### src/rtl/phy_tx_arb_pkg.sv
// Shared encodings and helpers for the PHY TX packet arbiter.
// The state encoding is kept as plain constants so legacy tooling can read it.
package phy_tx_arb_pkg;

  typedef logic [1:0] state_t;

  localparam state_t IDLE  = 2'd0;
  localparam state_t XFER  = 2'd1;
  localparam state_t DRAIN = 2'd2;

  localparam int SRC_USER = 0;
  localparam int SRC_CTRL = 1;

  // Wide enough to hold max_beats itself, so the counter never wraps.
  function automatic int cnt_width(input int max_beats);
    return $clog2(max_beats + 1);
  endfunction

endpackage

### src/rtl/phy_tx_axis_reg.sv
// One-deep AXI-stream output register: loads whenever empty or being drained,
// holds its payload while the downstream stalls.
module phy_tx_axis_reg #(
  parameter int P_DATA_W = 32,
  parameter int P_KEEP_W = 4
) (
  input  logic                clk,
  input  logic                rst,
  input  logic                load_valid,
  input  logic [P_DATA_W-1:0] load_data,
  input  logic [P_KEEP_W-1:0] load_keep,
  input  logic                load_last,
  output logic                can_load,
  output logic                m_valid,
  output logic [P_DATA_W-1:0] m_data,
  output logic [P_KEEP_W-1:0] m_keep,
  output logic                m_last,
  input  logic                m_ready
);

  assign can_load = ~m_valid | m_ready;

  always_ff @(posedge clk or posedge rst) begin
    if (rst) begin
      m_valid <= 1'b0;
      m_data  <= '0;
      m_keep  <= '0;
      m_last  <= 1'b0;
    end else if (load_valid && can_load) begin
      m_valid <= 1'b1;
      m_data  <= load_data;
      m_keep  <= load_keep;
      m_last  <= load_last;
    end else if (m_ready) begin
      m_valid <= 1'b0;
    end
  end

endmodule

### src/rtl/phy_tx_arbiter.sv
// Packet-level round-robin arbiter between user data (source 0) and link/control
// messages (source 1) feeding the PHY TX; truncates and drains over-long packets.
module phy_tx_arbiter
  import phy_tx_arb_pkg::*;
#(
  parameter int P_DATA_W    = 32,
  parameter int P_KEEP_W    = 4,
  parameter int P_MAX_BEATS = 256
) (
  input  logic                i_clk,
  input  logic                i_rst,
  input  logic                i_gt_tx_done,
  input  logic                i_axi_s0_valid,
  input  logic [P_KEEP_W-1:0] i_axi_s0_keep,
  input  logic [P_DATA_W-1:0] i_axi_s0_data,
  input  logic                i_axi_s0_last,
  output logic                o_axi_s0_ready,
  input  logic                i_axi_s1_valid,
  input  logic [P_KEEP_W-1:0] i_axi_s1_keep,
  input  logic [P_DATA_W-1:0] i_axi_s1_data,
  input  logic                i_axi_s1_last,
  output logic                o_axi_s1_ready,
  output logic                o_axi_m_valid,
  output logic [P_KEEP_W-1:0] o_axi_m_keep,
  output logic [P_DATA_W-1:0] o_axi_m_data,
  output logic                o_axi_m_last,
  input  logic                i_axi_m_ready,
  output logic [1:0]          o_grant,
  output logic                o_err_overlong
);

  localparam int CNT_W = cnt_width(P_MAX_BEATS);
  localparam logic [CNT_W-1:0] LAST_IDX = CNT_W'(P_MAX_BEATS - 1);

  state_t             state;
  logic [1:0]         grant;
  logic               last_srv;
  logic [CNT_W-1:0]   beat_cnt;
  logic               err;

  logic               can_load;
  logic               own_ctrl;
  logic               sel_valid;
  logic               sel_last;
  logic [P_DATA_W-1:0] sel_data;
  logic [P_KEEP_W-1:0] sel_keep;
  logic               xfer_acc;
  logic               drain_acc;
  logic               at_limit;
  logic               pick_ctrl;

  assign own_ctrl = grant[SRC_CTRL];

  always_comb begin
    sel_valid = i_axi_s0_valid;
    sel_last  = i_axi_s0_last;
    sel_data  = i_axi_s0_data;
    sel_keep  = i_axi_s0_keep;
    if (own_ctrl) begin
      sel_valid = i_axi_s1_valid;
      sel_last  = i_axi_s1_last;
      sel_data  = i_axi_s1_data;
      sel_keep  = i_axi_s1_keep;
    end
  end

  assign xfer_acc  = (state == XFER) && sel_valid && can_load;
  assign drain_acc = (state == DRAIN) && sel_valid;
  assign at_limit  = (beat_cnt == LAST_IDX);

  // On a tie the source that was not served last wins.
  assign pick_ctrl = i_axi_s1_valid & (~i_axi_s0_valid | ~last_srv);

  // grant is zero in IDLE, so neither source sees ready there.
  assign o_axi_s0_ready = grant[SRC_USER] & (((state == XFER) & can_load) | (state == DRAIN));
  assign o_axi_s1_ready = grant[SRC_CTRL] & (((state == XFER) & can_load) | (state == DRAIN));

  assign o_grant        = grant;
  assign o_err_overlong = err;

  always_ff @(posedge i_clk or posedge i_rst) begin
    if (i_rst) begin
      state    <= IDLE;
      grant    <= 2'b00;
      last_srv <= 1'b1;
      beat_cnt <= '0;
      err      <= 1'b0;
    end else begin
      err <= 1'b0;
      case (state)
        IDLE: begin
          if (i_gt_tx_done && (i_axi_s0_valid || i_axi_s1_valid)) begin
            grant <= pick_ctrl ? 2'b10 : 2'b01;
            state <= XFER;
          end
        end
        XFER: begin
          if (xfer_acc) begin
            if (sel_last) begin
              state    <= IDLE;
              grant    <= 2'b00;
              last_srv <= own_ctrl;
              beat_cnt <= '0;
            end else if (at_limit) begin
              state    <= DRAIN;
              err      <= 1'b1;
              beat_cnt <= beat_cnt + CNT_W'(1);
            end else begin
              beat_cnt <= beat_cnt + CNT_W'(1);
            end
          end
        end
        DRAIN: begin
          if (drain_acc && sel_last) begin
            state    <= IDLE;
            grant    <= 2'b00;
            last_srv <= own_ctrl;
            beat_cnt <= '0;
          end
        end
        default: begin
          state <= IDLE;
          grant <= 2'b00;
        end
      endcase
    end
  end

  phy_tx_axis_reg #(
    .P_DATA_W(P_DATA_W),
    .P_KEEP_W(P_KEEP_W)
  ) u_out_reg (
    .clk       (i_clk),
    .rst       (i_rst),
    .load_valid(xfer_acc),
    .load_data (sel_data),
    .load_keep (sel_keep),
    .load_last (sel_last | at_limit),
    .can_load  (can_load),
    .m_valid   (o_axi_m_valid),
    .m_data    (o_axi_m_data),
    .m_keep    (o_axi_m_keep),
    .m_last    (o_axi_m_last),
    .m_ready   (i_axi_m_ready)
  );

endmodule

### config.mk
export PLATFORM = asap7
export DESIGN_NAME = phy_tx_arbiter
export DESIGN_NICKNAME = d
export VERILOG_FILES = /design/src/rtl/phy_tx_arb_pkg.sv /design/src/rtl/phy_tx_axis_reg.sv /design/src/rtl/phy_tx_arbiter.sv
export SDC_FILE = /design/constraint.sdc
export NUM_CORES = 1
export LEC_CHECK = 0
export ABC_CLOCK_PERIOD_IN_PS = 280
export BUFFER_PORTS_ARGS = -buffer_cell BUFx2_ASAP7_75t_R
export CAP_MARGIN = 0
export CORE_MARGIN = 0.75
export CORE_UTILIZATION = 52
export CORNER = BC
export DETAILED_ROUTE_END_ITERATION = 10
export HOLD_SLACK_MARGIN = 5.0
export PLACE_DENSITY = 0.82
export SYNTH_ARGS = -nofsm -noshare
export SYNTH_HDL_FRONTEND = slang
export SYNTH_SLANG_ARGS = --single-unit
### constraint.sdc
# times in ps, capacitances in fF
create_clock -name i_clk -period 280 [get_ports i_clk]
set_clock_uncertainty 10 [all_clocks]
set_input_delay 14 -clock i_clk [delete_from_list [all_inputs] [get_ports i_clk]]
set_output_delay 14 -clock i_clk [all_outputs]
set_load 1 [all_outputs]
==> results of run 1 <==
-- metal layers --
metal	part of all wire	wire length (µm)
M2	0.30	401
M3	0.53	706
M4	0.13	169
M5	0.033	44
M6	0	0
M7	0	0
-- cell type report --
class	instances	area [µm²]	area share
flip-flops and latches	53	20.1	0.286
clock inverters	1	0.0875	0.00125
well taps	68	1.98	0.0283
tie cells	53	2.32	0.0330
clock buffers	6	0.539	0.00769
inverters	88	3.88	0.0553
repair buffers	285	21.0	0.299
multi-input cells	189	20.3	0.289
-- cells in the mapped netlist --
cell type    number  area share
TIEHIx1           1     0.00095
BUFx3             3      0.0057
XOR2x2            1      0.0035
AO22x2            1      0.0032
OR3x1            11       0.021
AO31x2            1      0.0051
NOR2x1            6       0.011
OR4x1             6       0.013
BUFx2            10       0.016
OAI22x1           1      0.0032
OAI21x1           9       0.023
BUFx6f            5       0.016
OR2x2             1      0.0019
INVx1            87       0.083
AND2x4            2      0.0063
AO211x2           1      0.0051
AOI21x1          40        0.10
NOR3x1            1      0.0035
AND5x1            3      0.0076
OA21x2            6       0.013
INVx3             1      0.0016
AO21x2            1      0.0022
AND3x1            4      0.0076
AND2x2            5      0.0095
NAND2x1          39       0.074
AND3x2            2      0.0044
AO21x1            5      0.0095
OA211x2          39       0.099
NAND2x2           2      0.0063
AO32x1            2      0.0051
DFFASRHQNx1      53        0.44
-- timing repair --
| action | 4_1_cts | 5_1_grt |
|---|---|---|
| hold endpoints to repair | 52 | 11 |
| gates resized for setup | 0 | 0 |
| hold buffers | 120 | 40 |
| setup buffers | 0 | 0 |
| endpoints found under the setup margin | 0 | 0 |
-- how the worst min path moves through the flow --
stage,to,cells past startpoint,slack [ps]
2_1_floorplan,u_out_reg.m_valid,2,12
3_3_place_gp,u_out_reg.m_data[20],2,17
3_5_place_dp,u_out_reg.m_data[20],2,16
4_1_cts,u_out_reg.m_data[4],4,-15
5_1_grt,u_out_reg.m_data[2],6,6
6_report,state[0],5,7
-- kinds of logic after synthesis --
family                    synth area share
buffers and inverters                0.122
and+or+nand+nor                      0.167
xor gates and xnor gates           0.00349
other                             0.000951
DFF                                  0.437
AOI/OAI and AO/OA                    0.270
-- flip-flops by register name (all words and copies together), names as in the netlist --
| register | cells |
|---|---|
| o_err_overlong | 1 |
| u_out_reg.m_data | 32 |
| last_srv | 1 |
| u_out_reg.m_last | 1 |
| state | 2 |
| beat_cnt | 9 |
| o_grant | 2 |
| u_out_reg.m_keep | 4 |
| u_out_reg.m_valid | 1 |
-- critical path, cell delays in order, from the launching register on --
cell         delay [ps]
DFFASRHQNx1          71
NAND2x2              21
OAI21x1              26
AND2x4               34
OA211x2              40
BUFx2                15
AOI21x1               8
BUFx2                15
-- metrics by stage --
stage	cells	cell area [µm²]	utilization	hold slack (ps)
6_report	743	70.1	0.813	7.28
5_1_grt	743	70.1	0.813	6.33
4_1_cts	703	67.2	0.779	-15.3
3_5_place_dp	576	57.9	0.671	16.2
3_3_place_gp	576	57.9	0.671	16.5
2_1_floorplan	401	48.3	-	12.0
-- power by group --
group          total (W)  switching (W)  leakage, nW  internal [W]
sequential      0.000582       0.000124         6.25      0.000458
clock           0.000135      0.0000915        0.435     0.0000432
combinational   0.000971       0.000454         30.0      0.000517
total            0.00169       0.000670         36.6       0.00102
==> metrics, run 1 <==
status finished, final reports clean; worst setup margin 15.4 ps; first-pass GRT wire length 2.01 mm; largest net degree at the start of global routing 76; drt total wl 1.32 mm; core area 86.3 µm²; worst setup path startpoint o_grant[1]; Area growth syn-to-layout 52.5%; global route total overflow 0; Routed Antenna Nets 0; Power Density 24100 nW/µm²; clock tree from TritonCTS done; Reg2Reg Depth 7; clk slew on worst S/H paths 35 ps; Skew-Pair Late Insertion Delay 43 ps; Max-slew headroom 0.644; CP endpoint u_out_reg.m_data[10]; Hold Fails Final Rpt 0; Worst Path Max Fanout 37; diode count 0; CTS root buffer BUFx2; Warnings, synthesis 1; Clock Sink Count 53; vias in the first global route 4407; global routing usage on M2 0.271; I/O pins 123; vias per inst 6.28; WL/cell 1.78 µm; fin crit share 0.945; Die W 10.9 µm; sequential cell area fraction in the yosys report 0.437; Post-Synthesis Cells 349; Tightest Pin Transition 114 ps; Fillers 325; crit path DAT 286 ps; Max-Cap Viols 0; reg2reg start o_grant[1]; fin crit period 265 ps; Avg Cell Area, Syn 0.132 µm²; H-tree levels 2; RSZ-0062 raised after global routing no; post-synthesis register bit count 53; post-synthesis cell type count 31; Design Power 0.00169 W; Port Buffers 122; R2R setup slack 15 ps; FMAX 3.78 GHz; TritonCTS buffer count 5; drt first pass iters 4; Placer Congestion 0.545; type of the most critical hold path input pin to flop; share of post-route cells with drive strength above 1 0.526; Critical Path RT 301 ps; hpwl dp 742 µm; pins over their slew limit 0; global routing M4 resource utilization 0.0331; worst hold start i_axi_s1_last; GRT Total Usage 0.127; worst r2r dst u_out_reg.m_data[10]; via count 4665; most common cell after layout, fill and taps aside BUFx2; final setup vio count 0; Critical Path Source Type flop; Die Y 10.9 µm; Initial Util 0.533; NumNets Final 755; Pleak 36.6 nW; CTS max path bufs 2; most frequent cells in the layout BUFx2, INVx1, DFFASRHQNx1, TIEHIx1, AOI21x1; DRC Markers 0; die area 119 µm²; VDD IR-drop max 0.00725 V; critical path class flop to flop; GR Layer Usage M3 0.280; Worst setup EP type flop; Iteration-0 DRC Markers 141; Std-Cell Rows 34; setup TNS 0 ps; Netlist Area Pre-Place 46.0 µm²; pre-CTS WS 58.0 ps; busiest grt layer M3
(Power assumes the default switching activity.)
==> inputs of run 2 (changes only) <==
--- a/config.mk
+++ b/config.mk
@@ -9,11 +9,12 @@
 export BUFFER_PORTS_ARGS = -buffer_cell BUFx2_ASAP7_75t_R
 export CAP_MARGIN = 0
 export CORE_MARGIN = 0.75
-export CORE_UTILIZATION = 52
+export CORE_UTILIZATION = 53
 export CORNER = BC
+export CTS_BUF_LIST = BUFx8_ASAP7_75t_R
 export DETAILED_ROUTE_END_ITERATION = 10
 export HOLD_SLACK_MARGIN = 5.0
-export PLACE_DENSITY = 0.82
+export PLACE_DENSITY = 0.84
 export SYNTH_ARGS = -nofsm -noshare
 export SYNTH_HDL_FRONTEND = slang
 export SYNTH_SLANG_ARGS = --single-unit
==> run 2 against run 1 <==
Flip-flop and latch count unchanged. Sequential power about the same. Sequential share of layout area is 0.62 points higher. Register-to-register slack improved by 2 ps. Cell count decreased by 3.6%. Hold slack worse by 3.4 ps. Utilization is 0.80 points lower. Die area is 1.6% lower.
==> metrics, run 2 (synthesized netlist as in run 1, its figures left out) <==
VDD IR-drop max 0.00875 V; Routed M3 length 653 µm; vias in the first global route 4194; Skew-Pair Late Insertion Delay 37 ps; Clock Sink Count 53; clk slew on worst S/H paths 15 ps; Reg area 20.1 µm²; Std-Cell Rows 34; most frequent cells in the layout BUFx2, INVx1, DFFASRHQNx1, TIEHIx1, AOI21x1; Port Buffers 122; CTS root buffer BUFx8; critical path class flop to flop; share of post-route cells with drive strength above 1 0.506; TritonCTS buffer count 5; Max-slew headroom 0.531; Area growth syn-to-layout 49.3%; Worst Path Max Fanout 37; Tightest Pin Transition 150 ps; CTS max path bufs 2; DRC Markers 0; I/O pins 123; drt first pass iters 4; core area 85.3 µm²; Hold Buf Count CTS 119; Critical Path Source Type flop; FMAX 3.81 GHz; first-pass GRT wire length 1.90 mm; cts repair resizes 0; Pleak 35.9 nW; Critical Path RT 295 ps; Multi-input gate area 20.3 µm²; Initial Util 0.539; R2R setup slack 18 ps; GRT Total Usage 0.128; diode count 0; pins over their slew limit 0; Fillers 358; Die Y 10.8 µm; largest reg by FF count u_out_reg.m_data; final setup vio count 0; H-tree levels 2; Reg2Reg Depth 7; fin crit period 262 ps; fin crit share 0.937; WL/cell 1.69 µm; post-CTS setup buffers 0; M4 wire len 165 µm; status finished, final reports clean; Iteration-0 DRC Markers 81; Power Density 24700 nW/µm²; Hold Fails Final Rpt 0; clock tree from TritonCTS done; NumNets Final 728; DP Cell Count 578; via count 4417; Placer Congestion 0.561; crit path DAT 277 ps; setup TNS 0 ps; fin cells 716; Die W 10.8 µm; most common cell after layout, fill and taps aside BUFx2; Worst setup EP type flop; Largest regs u_out_reg.m_data: 32 flops, beat_cnt: 9 flops, u_out_reg.m_keep: 4 flops; vias per inst 6.17; type of the most critical hold path input pin to asynchronous set/reset pin; largest net degree at the start of global routing 76; global route total overflow 0; RSZ-0062 raised after global routing no; max FFs per register 32; die area 117 µm²; DRT M2 WL 354 µm; drt total wl 1.21 mm; hpwl dp 776 µm; Routed Antenna Nets 0; Max-Cap Viols 0
-- run 2: cell count changes in the layout (fill, tap and decap cells not counted) --
cell / previous run / this run
BUFx2: 287 / 253
BUFx3: 0 / 3
BUFx6f: 3 / 2
BUFx8: 1 / 6
-- run 2: final cells by class --
class | instances | share of cell area
Tap cell | 68 | 0.0289
Sequential cell | 53 | 0.293
Tie cell | 53 | 0.0338
Multi-Input combinational cell | 189 | 0.295
Timing Repair Buffer | 258 | 0.277
Inverter | 88 | 0.0565
Clock inverter | 1 | 0.00127
Clock buffer | 6 | 0.0153
-- run 2: path summary, 6_finish.rpt --
path                                startpoint              endpoint
min in group i_clk            i_axi_s0_data[6]   u_out_reg.m_data[6]
setup reg to reg                    o_grant[1]   u_out_reg.m_data[1]
hold / removal                           i_rst  u_out_reg.m_data[18]
setup / recovery                    o_grant[1]   u_out_reg.m_data[1]
max in group asynchronous                i_rst              state[1]
hold reg to reg            u_out_reg.m_data[9]   u_out_reg.m_data[9]
-- run 2: where the power goes --
| group | leakage, nW | switching [W] | total (W) | internal (W) |
|---|---|---|---|---|
| logic | 28.7 | 0.000437 | 0.000922 | 0.000485 |
| registers | 6.25 | 0.000123 | 0.000583 | 0.000460 |
| clock network | 0.978 | 0.0000940 | 0.000194 | 0.0000996 |
| total | 35.9 | 0.000653 | 0.00170 | 0.00104 |
-- run 2: stage by stage --
step                      cell area (µm²)  power [W]  hold slack, ps  utilization  setup WS [ps]
after floorplan                      48.3    0.00113            12.0            -           80.1
after global placement               58.0    0.00129            26.9        0.680           60.2
after detailed placement             58.0    0.00131            27.3        0.680           58.1
after CTS                            67.8    0.00166           -6.43        0.795           30.4
after global routing                 68.7    0.00175            5.27        0.805           14.2
final                                68.7    0.00170            3.92        0.805           17.6
-- run 2: per-layer routing --
layer  vias up  global-route usage  part of all wire
M7           -                   0                 0
M6           0                   0                 0
M5           0              0.0293             0.033
M4          69              0.0278              0.14
M3         372               0.293              0.54
M2        2301               0.266              0.29
M1        1675                   -                 -
-- run 2: critical path: stages, from the launching register on --
cell and delay (ps):
DFFASRHQNx1 66, NAND2x2 21, OAI21x1 26, AND2x4 33, OA211x2 40, BUFx2 16
AOI21x1 8, BUFx2 15
